$ cat src/rtl/lsu_pkg.sv
// Shared encodings for the load/store sequencer: funct3 codes, FSM states,
// exception cause codes and the access legality check.
package lsu_pkg;

  localparam logic [2:0] LB  = 3'b000;
  localparam logic [2:0] LH  = 3'b001;
  localparam logic [2:0] LW  = 3'b010;
  localparam logic [2:0] LBU = 3'b100;
  localparam logic [2:0] LHU = 3'b101;
  localparam logic [2:0] SB  = 3'b000;
  localparam logic [2:0] SH  = 3'b001;
  localparam logic [2:0] SW  = 3'b010;

  typedef enum logic [1:0] {IDLE, REQ, WAIT, DONE} lsu_state_t;

  localparam logic [1:0] CAUSE_NONE     = 2'b00;
  localparam logic [1:0] CAUSE_MISALIGN = 2'b01;
  localparam logic [1:0] CAUSE_ILLEGAL  = 2'b10;
  localparam logic [1:0] CAUSE_TIMEOUT  = 2'b11;

  // Illegal funct3 takes priority over misalignment.
  function automatic logic [1:0] access_check(input logic we, input logic [2:0] f3,
                                              input logic [1:0] lo);
    logic illegal;
    logic misaligned;
    illegal    = we ? (f3 > SW) : ((f3 == 3'b011) || (f3[2:1] == 2'b11));
    misaligned = ((f3[1:0] == 2'b01) && lo[0]) || ((f3[1:0] == 2'b10) && (lo != 2'b00));
    if (illegal)
      return CAUSE_ILLEGAL;
    else if (misaligned)
      return CAUSE_MISALIGN;
    else
      return CAUSE_NONE;
  endfunction

endpackage

$ cat src/rtl/lsu_ctrl_if.sv
// Data-memory port between the load/store sequencer (master) and memory (slave).
interface lsu_ctrl_if;
  // req/gnt: the master raises req with we/addr/be/wdata and holds all of them
  // stable until the cycle gnt is high; that cycle transfers the request.
  // rvalid marks rdata as the read word for the granted load, in the grant
  // cycle or any later cycle; there is no back-pressure on the read return.
  logic        req;
  logic        we;
  logic [31:0] addr;
  logic [3:0]  be;
  logic [31:0] wdata;
  logic        gnt;
  logic        rvalid;
  logic [31:0] rdata;

  modport master (output req, we, addr, be, wdata, input gnt, rvalid, rdata);
  modport slave  (input req, we, addr, be, wdata, output gnt, rvalid, rdata);
endinterface

$ cat src/rtl/lsu_align.sv
// Lane steering: byte enables and replicated store data on the way out,
// shifted and sign/zero-extended load data on the way back.
module lsu_align
  import lsu_pkg::*;
(
  input  logic [2:0]  funct3,
  input  logic [1:0]  addr_lo,
  input  logic [31:0] wdata,
  input  logic [31:0] rdata,
  output logic [3:0]  be,
  output logic [31:0] wdata_rep,
  output logic [31:0] rdata_ext
);

  logic [31:0] shifted;

  assign shifted = rdata >> {addr_lo, 3'b000};

  always_comb begin
    be        = 4'b0000;
    wdata_rep = wdata;
    case (funct3[1:0])
      2'b00: begin
        be        = 4'b0001 << addr_lo;
        wdata_rep = {4{wdata[7:0]}};
      end
      2'b01: begin
        be        = 4'b0011 << addr_lo;
        wdata_rep = {2{wdata[15:0]}};
      end
      2'b10:   be = 4'b1111;
      default: be = 4'b0000;
    endcase
  end

  always_comb begin
    rdata_ext = 32'h0;
    case (funct3)
      LB:      rdata_ext = {{24{shifted[7]}}, shifted[7:0]};
      LH:      rdata_ext = {{16{shifted[15]}}, shifted[15:0]};
      LW:      rdata_ext = shifted;
      LBU:     rdata_ext = {24'h0, shifted[7:0]};
      LHU:     rdata_ext = {16'h0, shifted[15:0]};
      default: rdata_ext = 32'h0;
    endcase
  end

endmodule

$ cat src/rtl/lsu_ctrl.sv
// Multi-cycle load/store sequencer: stalls the core while one access runs on
// the req/gnt/rvalid memory port; faults are reported without a memory access.
module lsu_ctrl
  import lsu_pkg::*;
#(
  parameter int TIMEOUT_CYCLES = 255,
  parameter int CNT_W          = 8
) (
  input  logic        i_clk,
  input  logic        i_reset,
  input  logic        i_req,
  input  logic        i_we,
  input  logic [2:0]  i_funct3,
  input  logic [31:0] i_addr,
  input  logic [31:0] i_wdata,
  output logic        o_stall,
  output logic        o_done,
  output logic [31:0] o_rdata,
  output logic        o_exc,
  output logic [1:0]  o_exc_cause,
  lsu_ctrl_if.master  mem,
  output lsu_state_t  o_dbg_state
);

  localparam bit             TO_EN   = (TIMEOUT_CYCLES != 0);
  localparam logic [CNT_W-1:0] TO_LAST = CNT_W'(TIMEOUT_CYCLES - 1);

  lsu_state_t state;

  logic [2:0]       funct3_q;
  logic [1:0]       addr_lo_q;
  logic             we_q;
  logic             mem_req_q;
  logic [31:0]      mem_addr_q;
  logic [3:0]       mem_be_q;
  logic [31:0]      mem_wdata_q;
  logic [31:0]      rdata_q;
  logic             exc_q;
  logic [CNT_W-1:0] cnt_q;

  logic [1:0]  check_cause;
  logic        idle_fault;
  logic        accept;
  logic        timeout_hit;
  logic [2:0]  al_funct3;
  logic [1:0]  al_addr_lo;
  logic [3:0]  al_be;
  logic [31:0] al_wdata;
  logic [31:0] al_rdata;

  assign check_cause = access_check(i_we, i_funct3, i_addr[1:0]);
  assign idle_fault  = (state == IDLE) && i_req && (check_cause != CAUSE_NONE);
  assign accept      = (state == IDLE) && i_req && (check_cause == CAUSE_NONE);
  // Last cycle allowed in REQ+WAIT is when the counter reads TIMEOUT_CYCLES-1.
  assign timeout_hit = TO_EN && (cnt_q == TO_LAST);

  // One aligner serves both directions: live inputs while accepting in IDLE,
  // the captured access while a load is waiting for its data.
  assign al_funct3  = (state == IDLE) ? i_funct3    : funct3_q;
  assign al_addr_lo = (state == IDLE) ? i_addr[1:0] : addr_lo_q;

  lsu_align u_align (
    .funct3    (al_funct3),
    .addr_lo   (al_addr_lo),
    .wdata     (i_wdata),
    .rdata     (mem.rdata),
    .be        (al_be),
    .wdata_rep (al_wdata),
    .rdata_ext (al_rdata)
  );

  always_ff @(posedge i_clk) begin
    if (i_reset) begin
      state       <= IDLE;
      funct3_q    <= 3'b000;
      addr_lo_q   <= 2'b00;
      we_q        <= 1'b0;
      mem_req_q   <= 1'b0;
      mem_addr_q  <= 32'h0;
      mem_be_q    <= 4'b0000;
      mem_wdata_q <= 32'h0;
      rdata_q     <= 32'h0;
      exc_q       <= 1'b0;
      cnt_q       <= '0;
    end else begin
      case (state)
        IDLE: begin
          if (accept) begin
            state       <= REQ;
            mem_req_q   <= 1'b1;
            we_q        <= i_we;
            funct3_q    <= i_funct3;
            addr_lo_q   <= i_addr[1:0];
            mem_addr_q  <= {i_addr[31:2], 2'b00};
            mem_be_q    <= al_be;
            mem_wdata_q <= al_wdata;
            rdata_q     <= 32'h0;
            exc_q       <= 1'b0;
            cnt_q       <= '0;
          end
        end
        REQ: begin
          cnt_q <= cnt_q + 1'b1;
          if (mem.gnt) begin
            mem_req_q <= 1'b0;
            if (we_q) begin
              state <= DONE;
            end else if (mem.rvalid) begin
              rdata_q <= al_rdata;
              state   <= DONE;
            end else begin
              state <= WAIT;
            end
          end else if (timeout_hit) begin
            mem_req_q <= 1'b0;
            exc_q     <= 1'b1;
            rdata_q   <= 32'h0;
            state     <= DONE;
          end
        end
        WAIT: begin
          cnt_q <= cnt_q + 1'b1;
          if (mem.rvalid) begin
            rdata_q <= al_rdata;
            state   <= DONE;
          end else if (timeout_hit) begin
            exc_q   <= 1'b1;
            rdata_q <= 32'h0;
            state   <= DONE;
          end
        end
        DONE: begin
          exc_q <= 1'b0;
          state <= IDLE;
        end
        default: state <= IDLE;
      endcase
    end
  end

  assign o_stall     = (state == REQ) || (state == WAIT) || accept;
  assign o_done      = (state == DONE) || idle_fault;
  assign o_exc       = ((state == DONE) && exc_q) || idle_fault;
  assign o_exc_cause = idle_fault ? check_cause :
                       ((state == DONE) && exc_q) ? CAUSE_TIMEOUT : CAUSE_NONE;
  assign o_rdata     = idle_fault ? 32'h0 : rdata_q;

  assign mem.req   = mem_req_q;
  assign mem.we    = we_q;
  assign mem.addr  = mem_addr_q;
  assign mem.be    = mem_be_q;
  assign mem.wdata = mem_wdata_q;

  assign o_dbg_state = state;

endmodule

$ cat src/flat_wrapper.sv
// flat-port wrapper written by rule: the top's interface ports become plain ports
module lsu_ctrl_flat import lsu_pkg::*;
#(
  parameter int TIMEOUT_CYCLES = 255,
  parameter int CNT_W          = 8
)
  (i_clk, i_reset, i_req, i_we, i_funct3, i_addr, i_wdata, o_stall, o_done, o_rdata, o_exc, o_exc_cause, o_dbg_state, mem_req, mem_we, mem_addr, mem_be, mem_wdata, mem_gnt, mem_rvalid, mem_rdata);
  lsu_ctrl_if mem_i ();
  input  logic i_clk;
  input  logic i_reset;
  input  logic i_req;
  input  logic i_we;
  input  logic [2:0] i_funct3;
  input  logic [31:0] i_addr;
  input  logic [31:0] i_wdata;
  output logic o_stall;
  output logic o_done;
  output logic [31:0] o_rdata;
  output logic o_exc;
  output logic [1:0] o_exc_cause;
  output lsu_state_t o_dbg_state;
  output wire logic [$bits(mem_i.req)-1:0] mem_req;
  output wire logic [$bits(mem_i.we)-1:0] mem_we;
  output wire logic [$bits(mem_i.addr)-1:0] mem_addr;
  output wire logic [$bits(mem_i.be)-1:0] mem_be;
  output wire logic [$bits(mem_i.wdata)-1:0] mem_wdata;
  input wire logic [$bits(mem_i.gnt)-1:0] mem_gnt;
  input wire logic [$bits(mem_i.rvalid)-1:0] mem_rvalid;
  input wire logic [$bits(mem_i.rdata)-1:0] mem_rdata;
  assign mem_req = mem_i.req;
  assign mem_we = mem_i.we;
  assign mem_addr = mem_i.addr;
  assign mem_be = mem_i.be;
  assign mem_wdata = mem_i.wdata;
  assign mem_i.gnt = mem_gnt;
  assign mem_i.rvalid = mem_rvalid;
  assign mem_i.rdata = mem_rdata;
  lsu_ctrl #(.TIMEOUT_CYCLES(TIMEOUT_CYCLES), .CNT_W(CNT_W)) u_core (.i_clk(i_clk), .i_reset(i_reset), .i_req(i_req), .i_we(i_we), .i_funct3(i_funct3), .i_addr(i_addr), .i_wdata(i_wdata), .o_stall(o_stall), .o_done(o_done), .o_rdata(o_rdata), .o_exc(o_exc), .o_exc_cause(o_exc_cause), .mem(mem_i), .o_dbg_state(o_dbg_state));
endmodule
$ cat config.mk
export PLATFORM = ihp-sg13g2
export DESIGN_NAME = lsu_ctrl_flat
export DESIGN_NICKNAME = d
export VERILOG_FILES = /design/src/rtl/lsu_pkg.sv /design/src/rtl/lsu_ctrl_if.sv /design/src/rtl/lsu_align.sv /design/src/rtl/lsu_ctrl.sv /design/src/flat_wrapper.sv
export SDC_FILE = /design/constraint.sdc
export NUM_CORES = 1
export LEC_CHECK = 0
export BUFFER_PORTS_ARGS = -buffer_cell sg13g2_buf_2
export CORE_AREA = 18 18 220 223
export CTS_CLUSTER_SIZE = 4
export DETAILED_ROUTE_END_ITERATION = 8
export DIE_AREA = 0 0 238 241
export GPL_TIMING_DRIVEN = 0
export MAX_ROUTING_LAYER = Metal4
export PLACE_DENSITY = 0.5
export SLEW_MARGIN = 20
export SYNTH_ARGS = -nofsm -noshare
export SYNTH_HDL_FRONTEND = slang
export SYNTH_SLANG_ARGS = --single-unit
$ cat constraint.sdc
create_clock -name i_clk -period 3.87 [get_ports i_clk]
set_clock_uncertainty 0.15 [all_clocks]
set_input_delay 0.5805 -clock i_clk [delete_from_list [all_inputs] [get_ports i_clk]]
set_output_delay 0.5805 -clock i_clk [all_outputs]
set_load 0.005 [all_outputs]
$ cat ihp-sg13g2_excerpts/config.mk
# Excerpt of ihp-sg13g2/config.mk
# A value set with ?= is a default, which the design's own settings replace.
export DONT_USE_CELLS += \
sg13g2_lgcp_1 \
sg13g2_sighold \
sg13g2_slgcp_1 \
sg13g2_dfrbp_2
export IO_PLACER_V ?= Metal2
export IO_PLACER_H ?= Metal3
export CORE_MARGIN ?= 17.5
export PLACE_DENSITY ?= 0.65
export MIN_ROUTING_LAYER    ?= Metal2
export MAX_ROUTING_LAYER    ?= Metal5
$ cat ihp-sg13g2_excerpts/tech.lef
# Excerpt of ihp-sg13g2/lef/sg13g2_tech.lef
LAYER Metal2
  TYPE ROUTING ;
  DIRECTION VERTICAL ;
  PITCH 0.48 ;
  WIDTH 0.20 ;
END Metal2
LAYER Metal3
  TYPE ROUTING ;
  DIRECTION HORIZONTAL ;
  PITCH 0.42 ;
  WIDTH 0.20 ;
END Metal3
LAYER Metal4
  TYPE ROUTING ;
  DIRECTION VERTICAL ;
  PITCH 0.48 ;
  WIDTH 0.20 ;
END Metal4
LAYER Metal5
  TYPE ROUTING ;
  DIRECTION HORIZONTAL ;
  PITCH 0.42 ;
  WIDTH 0.20 ;
END Metal5
# Excerpt of ihp-sg13g2/lef/sg13g2_stdcell.lef
SITE CoreSite
  CLASS CORE ;
  SIZE 0.48 BY 3.78 ;
END CoreSite
$ cat ihp-sg13g2_excerpts/setRC.tcl
# Excerpt of ihp-sg13g2/setRC.tcl
# kohm/um and pF/um, for estimates until the routed wires are extracted.
set_layer_rc -layer Metal2 -resistance 2.53519E-03 -capacitance 1.69121E-04
set_layer_rc -layer Metal3 -resistance 1.54329E-03 -capacitance 1.82832E-04
set_layer_rc -layer Metal4 -resistance 6.31424E-04 -capacitance 1.66454E-04
set_layer_rc -layer Metal5 -resistance 6.84051E-04 -capacitance 8.57431E-05
set_wire_rc -signal -resistance 2.07259E-03 -capacitance 1.73072E-04
set_wire_rc -clock -resistance 2.48603E-03 -capacitance 1.44812E-04
$ cat ihp-sg13g2_excerpts/cells.lib
/* An excerpt, not the whole library; the values are those that the flow read. It holds, for a
   selection of cell families, the type with the most total area after synthesis. Some cells of the
   worst setup path after layout are included. Some of that path's arcs have their delay table, with
   only the index points near the path's slews and loads. Where several tables fit an arc's edges,
   the slowest sets its delay; tables that set no delay on this path are left out. Other cells,
   attributes and tables are omitted. */
/* ihp-sg13g2/lib/sg13g2_stdcell_typ_1p20V_25C.lib */
library (sg13g2_stdcell_typ_1p20V_25C) {
  delay_model : table_lookup;
  capacitive_load_unit (1,pf);
  leakage_power_unit : "1pW";
  time_unit : "1ns";
  voltage_unit : "1V";
  input_threshold_pct_fall : 50;
  input_threshold_pct_rise : 50;
  nom_temperature : 25;
  nom_voltage : 1.2;
  output_threshold_pct_fall : 50;
  output_threshold_pct_rise : 50;
  slew_lower_threshold_pct_fall : 20;
  slew_lower_threshold_pct_rise : 20;
  slew_upper_threshold_pct_fall : 80;
  slew_upper_threshold_pct_rise : 80;
  operating_conditions (sg13g2_stdcell_typ_1p20V_25C) {
    process : 1;
    temperature : 25;
    voltage : 1.2;
  }
  lu_table_template (TIMING_DELAY_7x7ds1) {
    variable_1 : input_net_transition;
    variable_2 : total_output_net_capacitance;
  }
  cell (sg13g2_a221oi_1) {
    area : 14.5152;
    pin (Y) {
      direction : "output";
      function : "!((A1*A2)+(B1*B2)+C1)";
      timing () {
        related_pin : "A1";
        timing_sense : negative_unate;
        timing_type : combinational;
        when : "(A2 * !B1 * !B2 * !C1)";
        cell_fall (TIMING_DELAY_7x7ds1) {
          index_1 ("0.174, 0.3294");
          index_2 ("0.001, 0.0234");
          values ( \
            "0.111719, 0.232021", \
            "0.147314, 0.294523" \
          );
        }
      }
    }
    pin (A1) {
      direction : "input";
      capacitance : 0.00296655;
      rise_capacitance : 0.00294125;
      fall_capacitance : 0.00299185;
    }
    pin (A2) {
      direction : "input";
      capacitance : 0.00300247;
      rise_capacitance : 0.00305076;
      fall_capacitance : 0.00295419;
    }
    pin (B1) {
      direction : "input";
      capacitance : 0.00292453;
      rise_capacitance : 0.00291621;
      fall_capacitance : 0.00293285;
    }
    pin (B2) {
      direction : "input";
      capacitance : 0.00302059;
      rise_capacitance : 0.00308525;
      fall_capacitance : 0.00295594;
    }
    pin (C1) {
      direction : "input";
      capacitance : 0.0028559;
      rise_capacitance : 0.00293337;
      fall_capacitance : 0.00277843;
    }
  }
  cell (sg13g2_buf_1) {
    area : 7.2576;
    pin (X) {
      direction : "output";
      function : "A";
      timing () {
        related_pin : "A";
        timing_sense : positive_unate;
        timing_type : combinational;
        cell_rise (TIMING_DELAY_7x7ds1) {
          index_1 ("0.0186, 0.0966, 0.174, 0.3294, 0.6408, 1.263");
          index_2 ("0.001, 0.0234, 0.039, 0.0648, 0.108");
          values ( \
            "0.0497009, 0.115315, 0.158891, 0.230819, 0.350969", \
            "0.0829743, 0.149228, 0.192875, 0.26469, 0.385024", \
            "0.103788, 0.170779, 0.214343, 0.286279, 0.406452", \
            "0.132908, 0.202704, 0.246186, 0.317797, 0.437829", \
            "0.172056, 0.249008, 0.292117, 0.363637, 0.483223", \
            "0.224761, 0.315172, 0.358203, 0.429152, 0.5489" \
          );
        }
      }
    }
    pin (A) {
      direction : "input";
      capacitance : 0.00226339;
      rise_capacitance : 0.00229273;
      fall_capacitance : 0.00223405;
    }
  }
  cell (sg13g2_buf_2) {
    area : 9.072;
    pin (X) {
      direction : "output";
      function : "A";
      timing () {
        related_pin : "A";
        timing_sense : positive_unate;
        timing_type : combinational;
        cell_fall (TIMING_DELAY_7x7ds1) {
          index_1 ("0.0186, 0.0966");
          index_2 ("0.001, 0.0468");
          values ( \
            "0.0610477, 0.122568", \
            "0.0973287, 0.160149" \
          );
        }
      }
    }
    pin (A) {
      direction : "input";
      capacitance : 0.00261926;
      rise_capacitance : 0.002663;
      fall_capacitance : 0.00257552;
    }
  }
  cell (sg13g2_buf_8) {
    area : 23.5872;
    pin (X) {
      direction : "output";
      function : "A";
      timing () {
        related_pin : "A";
        timing_sense : positive_unate;
        timing_type : combinational;
        cell_rise (TIMING_DELAY_7x7ds1) {
          index_1 ("0.0186, 0.0966");
          index_2 ("0.001, 0.1872");
          values ( \
            "0.0558704, 0.128711", \
            "0.0936785, 0.167695" \
          );
        }
      }
    }
    pin (A) {
      direction : "input";
      capacitance : 0.00856578;
      rise_capacitance : 0.00870885;
      fall_capacitance : 0.00842272;
    }
  }
  cell (sg13g2_dfrbpq_1) {
    area : 48.9888;
    cell_leakage_power : 510.516;
    pin (Q) {
      direction : "output";
      function : "IQ";
    }
    pin (CLK) {
      direction : "input";
      capacitance : 0.00276968;
      rise_capacitance : 0.00296935;
      fall_capacitance : 0.00253673;
    }
    pin (D) {
      direction : "input";
      capacitance : 0.00141962;
      rise_capacitance : 0.00140953;
      fall_capacitance : 0.00142972;
    }
    pin (RESET_B) {
      direction : "input";
      capacitance : 0.00508666;
      rise_capacitance : 0.00509659;
      fall_capacitance : 0.00507838;
    }
    ff (IQ,IQN) {
      clear : "RESET_B'";
      clocked_on : "CLK";
      next_state : "D";
    }
  }
  cell (sg13g2_mux2_1) {
    area : 18.144;
    cell_leakage_power : 246.339;
    pin (X) {
      direction : "output";
      function : "(!S*A0)+(S*A1)";
    }
    pin (A0) {
      direction : "input";
      capacitance : 0.00278055;
      rise_capacitance : 0.00282301;
      fall_capacitance : 0.00273808;
    }
    pin (A1) {
      direction : "input";
      capacitance : 0.00288461;
      rise_capacitance : 0.0029269;
      fall_capacitance : 0.00284232;
    }
    pin (S) {
      direction : "input";
      capacitance : 0.00505031;
      rise_capacitance : 0.00509659;
      fall_capacitance : 0.00500403;
    }
  }
  cell (sg13g2_nand2_1) {
    area : 7.2576;
    cell_leakage_power : 81.2456;
    pin (Y) {
      direction : "output";
      function : "!(A*B)";
    }
    pin (A) {
      direction : "input";
      capacitance : 0.00288593;
      rise_capacitance : 0.00292764;
      fall_capacitance : 0.00284422;
    }
    pin (B) {
      direction : "input";
      capacitance : 0.00297812;
      rise_capacitance : 0.00309603;
      fall_capacitance : 0.0028602;
    }
  }
  cell (sg13g2_nor2b_1) {
    area : 9.072;
    pin (Y) {
      direction : "output";
      function : "!(A+!B_N)";
      timing () {
        related_pin : "A";
        timing_sense : negative_unate;
        timing_type : combinational;
        cell_fall (TIMING_DELAY_7x7ds1) {
          index_1 ("0.0966, 0.174, 0.3294, 0.6408");
          index_2 ("0.001, 0.0234");
          values ( \
            "0.0430792, 0.119788", \
            "0.0544813, 0.15415", \
            "0.0687593, 0.205549", \
            "0.0872191, 0.280762" \
          );
        }
      }
    }
    pin (A) {
      direction : "input";
      capacitance : 0.00292348;
      rise_capacitance : 0.00299738;
      fall_capacitance : 0.00284958;
    }
    pin (B_N) {
      direction : "input";
      capacitance : 0.00226593;
      rise_capacitance : 0.00229613;
      fall_capacitance : 0.00223574;
    }
  }
  cell (sg13g2_nor3_2) {
    area : 16.3296;
    pin (Y) {
      direction : "output";
      function : "!(A+B+C)";
      timing () {
        related_pin : "B";
        timing_sense : negative_unate;
        timing_type : combinational;
        cell_rise (TIMING_DELAY_7x7ds1) {
          index_1 ("0.0966, 0.174");
          index_2 ("0.001, 0.0468, 0.078");
          values ( \
            "0.0892436, 0.298488, 0.43628", \
            "0.103805, 0.324675, 0.46273" \
          );
        }
      }
    }
    pin (A) {
      direction : "input";
      capacitance : 0.00575969;
      rise_capacitance : 0.00569391;
      fall_capacitance : 0.00582547;
    }
    pin (B) {
      direction : "input";
      capacitance : 0.0057518;
      rise_capacitance : 0.00575015;
      fall_capacitance : 0.00575344;
    }
    pin (C) {
      direction : "input";
      capacitance : 0.00557185;
      rise_capacitance : 0.00574315;
      fall_capacitance : 0.00540054;
    }
  }
}
The excerpt's cells in the synthesized netlist
Instances and area
  dfrbpq_1: number 116, area of all instances 5682.7 sq um
  mux2_1: number 52, area of all instances 943.5 sq um
  nand2_1: number 121, area of all instances 878.2 sq um
  nor2b_1: number 41, area of all instances 372.0 sq um
  a221oi_1: number 20, area of all instances 290.3 sq um
  buf_1: number 34, area of all instances 246.8 sq um
  buf_8: number 10, area of all instances 235.9 sq um
  buf_2: number 19, area of all instances 172.4 sq um
  nor3_2: number 1, area of all instances 16.3 sq um
  other types (30): number 347, area of all instances 3271.6 sq um
  total: number 761, area of all instances 12109.6 sq um

Worst setup path after layout, arc by arc
Loads are pin plus wire capacitance. Wire resistance can move a delay away from a plain table lookup.
Launch
  path kind: input-to-output
  arrival at the input port: 0.5805 ns
Arc by arc
  buf_8: timing arc A to X, edge in and out rise to rise, input wire delay 0.0003 ns, input slew 0.0006 ns, fanout 2, load capacitance 0.0185 pF, arc delay 0.0539 ns, output arrival 0.6348 ns
  buf_1: timing arc A to X, edge in and out rise to rise, input wire delay 0.0001 ns, input slew 0.0215 ns, fanout 8, load capacitance 0.0515 pF, arc delay 0.1945 ns, output arrival 0.8294 ns
  a221oi_1: timing arc A1 to Y, edge in and out rise to fall, input wire delay 0.0001 ns, input slew 0.2142 ns, fanout 3, load capacitance 0.0153 pF, arc delay 0.2019 ns, output arrival 1.0314 ns
  nor3_2: timing arc B to Y, edge in and out fall to rise, input wire delay 0.0001 ns, input slew 0.1572 ns, fanout 6, load capacitance 0.0558 pF, arc delay 0.3566 ns, output arrival 1.3880 ns
  buf_1: timing arc A to X, edge in and out rise to rise, input wire delay 0.0042 ns, input slew 0.3731 ns, fanout 3, load capacitance 0.0148 pF, arc delay 0.1818 ns, output arrival 1.5740 ns
  buf_1: timing arc A to X, edge in and out rise to rise, input wire delay 0.0000 ns, input slew 0.0749 ns, fanout 8, load capacitance 0.0504 pF, arc delay 0.2147 ns, output arrival 1.7888 ns
  nor2b_1: timing arc A to Y, edge in and out rise to fall, input wire delay 0.0009 ns, input slew 0.2097 ns, fanout 1, load capacitance 0.0096 pF, arc delay 0.0993 ns, output arrival 1.8890 ns
  buf_2: timing arc A to X, edge in and out fall to fall, input wire delay 0.0001 ns, input slew 0.0703 ns, fanout 1, load capacitance 0.0102 pF, arc delay 0.0975 ns, output arrival 1.9867 ns
At the end point
  arrival: 1.9868 ns
  data required time: 3.1395 ns
  slack: 1.1527 ns

==> flow_summary.toml <==
[setup_path]
cp_max_fo = 8
rr_startpoint = "u_core.o_dbg_state[1]"
cpMostUsedCell = "buf_1"
cp-end-kind = "primary output"
path_cells = "buf_8 > buf_1 > a221oi_1 > nor3_2 > buf_1 > buf_1 > nor2b_1 > buf_2"
path_buf_inv = 5
ff2ff_setup_slack_ps = 1910
r2r-end = "u_core.mem.be[2]"
crit_path_start_kind = "input port"
worstPathArrival_ps = 1990
cp.depth = 8
cpPeakStageDelay_ps = 360
crit_family = "buffers and inverters"
critPathRequiredTime_ps = 3140
crit_slowest_cell = "nor3_2"
rr_worst_depth = 12
worstSetupPathType = "in2out"

[die]
coreArea_sq_um = 40400
initial_utilization_pct = 30.0
num_tap_cells = 0
core.rowCount = 53
die_h_um = 241
die_area_sq_um = 57400
die-width_um = 238
pin_count = 214

[detailed_routing]
via_per_inst = 5.49
drcViolationCount = 0
drtAntennaViolNets = 0
wl_metal2_mm = 18.5
dr.pass1.iters = 4
wire_per_inst_um = 31.0
initialDrtViolationCount = 221
wl_metal3_mm = 17.7
wl_mm = 37.1
dr_wl_metal4_um = 955
vias = 6563

[layout]
nets = 1291
drive_gt1_share_pct = 25.6
syn2layout_area_growth_pct = 38.5
layout.cells.non_filler = 1196
regArea_sq_um = 5680
diodes = 0
multi_input_area_sq_um = 5500
fillers = 2599

[cts]
max-clock-path-buffers = 3
ctsHoldBuffers = 0
cts_tree = "done"
cts_root_buffer = "buf_8"
cts.htree.levels = 5
numCtsBuffers = 49
clk_latency_ps = 370
cts.repair.resized = 0
clock-sinks = 116
postCtsSetupBuffers = 0
path_clk_slew_ps = 20

[timing]
max_freq_mhz = 368
holdWs_ps = 144
drv_fanout = 1
rsz0062_at_grt = "false"
fin_crit_sh_pct = 70.2
finalMaxSlewViolations = 0
hold_viol_final = 0
finalSetupViolations = 0
tns_ps = 0
relSlewSlack_pct = 83.1
finalCriticalPeriod_ps = 2720
worst_pin_slew_ps = 425

[flow_run]
cap_viol_max_count = 0

[synth]
yosysSeqAreaShare_pct = 46.9
synth-compound-area-share_pct = 14.3
synthFlopType = "dfrbpq_1"
yosys.area.top_type = "dfrbpq_1"
synth_top_area_share_pct = 46.9
synthCells = 761
ys_ff_latch = 116
yosysMostFrequentCell = "nand2_1"
synth-xor-area-share_pct = 0.360
yosys-top-cells-count = "nand2_1 (121), dfrbpq_1 (116), a21oi_1 (77), nor2_1 (65), mux2_1 (52)"
synth_comb_area_leader = "simple AND/OR/NAND/NOR gates"
syn-cell-area_sq_um = 12100
syn_area_per_cell_sq_um = 15.9
synthMuxAreaShare_pct = 8.44
ys_warn_count = 1
synth.distinct_cells = 39
synthTopCellsByArea = "dfrbpq_1 (47%), mux2_1 (7.8%), nand2_1 (7.3%), a21oi_1 (5.8%), nor2_1 (3.9%)"
synth-simple-area-share_pct = 22.3

[power_and_ir_drop]
p_per_area_nw_per_um2 = 236
leakage_nw = 1560
vdd_drop_max_mv = 3.82
fin_total_pwr_mw = 3.96

[placed_design]
dpl.cell_count = 1135
portBuffers = 206
gp_congestion = 0.720
hpwlAfterDp_mm = 30.0

[global_route]
grt_max_degree = 17
antenna_found_initial = 0
grt_remaining_overflow = 0
grt_pass1_wl_mm = 53.3
grt.total_usage_pct = 11.7
grt_pass1_vias = 7020

[min_path]
hold_path_startpoint = "u_core.mem.addr[17]"
holdPathEnd = "u_core.mem.addr[17]"
hold_depth = 2
hold_path_class = "reg2reg"

[run_status]
violations = "max-fanout violations"
status = "complete, but fails checks"
-- per-layer routing --
layer / GRT usage (%) / part of all wire, % / vias to the layer above
Metal5: - / 0 / -
Metal1: - / - / 3461
Metal3: 14.3 / 48 / 96
Metal4: 0.0609 / 2.6 / 0
Metal2: 20.0 / 50 / 3006
-- report_power, final --
part           total, mW  internal, mW  switching, mW
clock               1.74          1.23          0.503
sequential          1.72          1.70         0.0189
combinational      0.509         0.229          0.279
-- sequential cells by signal, indices dropped and copies added, names as in the netlist --
register,count
u_core.mem.be,4
u_core.funct3_q,3
u_core.o_dbg_state,2
u_core.cnt_q,8
u_core.mem.wdata,32
u_core.mem.req,1
u_core.addr_lo_q,2
u_core.exc_q,1
u_core.rdata_q,32
u_core.mem.addr,30
u_core.mem.we,1
-- cell families after synthesis --
kind of cell / after synthesis
simple gates: 325
flops: 116
xor+xnor: 3
mux: 55
compound gates: 168
buf+inv: 92
other cells: 2
-- metrics by stage --
step                area [sq um]  setup WS (ps)  utilization [%]
floorplan                  13000           1950                -
global placement           14800           1380             36.7
detailed placement         15200           1110             37.6
CTS                        16800           1100             41.5
global route               16800            969             41.5
finish                     16800           1150             41.5
-- cell type report --
class | count | share of cell area (%)
Sequential cell | 116 | 33.9
Multi-Input combinational cell | 551 | 32.8
Timing Repair Buffer | 258 | 13.4
Clock buffer | 49 | 8.97
Tie cell | 118 | 5.11
Buffer | 71 | 4.78
Inverter | 21 | 0.682
Clock inverter | 12 | 0.390
-- cells in the final DEF, fill, tap and decap left out --
cell / Yosys / layout
buf_2: 19 / 225
nand2_1: 121 / 121
dfrbpq_1: 116 / 116
tiehi: 1 / 116
buf_1: 34 / 86
a21oi_1: 77 / 77
nor2_1: 65 / 65
mux2_1: 52 / 52
buf_8: 10 / 43
nor2b_1: 41 / 41
a22oi_1: 41 / 41
inv_1: 21 / 33
nor3_1: 28 / 28
o21ai_1: 23 / 23
a221oi_1: 20 / 20
nand3_1: 18 / 18
buf_16: 1 / 17
or2_1: 12 / 12
and2_1: 9 / 9
nand2b_1: 8 / 8
buf_4: 7 / 7
nor4_1: 7 / 7
a21o_1: 5 / 5
nor2_2: 3 / 3
nand2_2: 3 / 3
nor4_2: 2 / 2
or3_1: 2 / 2
a21oi_2: 2 / 2
mux2_2: 2 / 2
xor2_1: 2 / 2
tielo: 1 / 2
nor3_2: 1 / 1
or4_2: 1 / 1
xnor2_1: 1 / 1
mux4_1: 1 / 1
nand4_1: 1 / 1
and4_1: 1 / 1
and3_1: 1 / 1
nand3b_1: 1 / 1
-- worst min-delay path, delay by kind of cell (launching register included) --
kind	cells	cell delay [ps]
DFF	1	170
AOI/OAI and AO/OA	1	50
and+or+nand+nor	1	30
-- worst max path at each step --
stage / start / endpoint / slack (ps)
3_3_place_gp: i_funct3[2] / o_rdata[23] / 1380
6_report: i_funct3[0] / o_rdata[23] / 1150
2_1_floorplan: i_addr[0] / o_rdata[10] / 1950
5_1_grt: i_funct3[0] / o_rdata[21] / 970
3_5_place_dp: i_funct3[0] / o_rdata[23] / 1110
4_1_cts: i_funct3[0] / o_rdata[23] / 1100
Power figures use the tool's default switching activity.
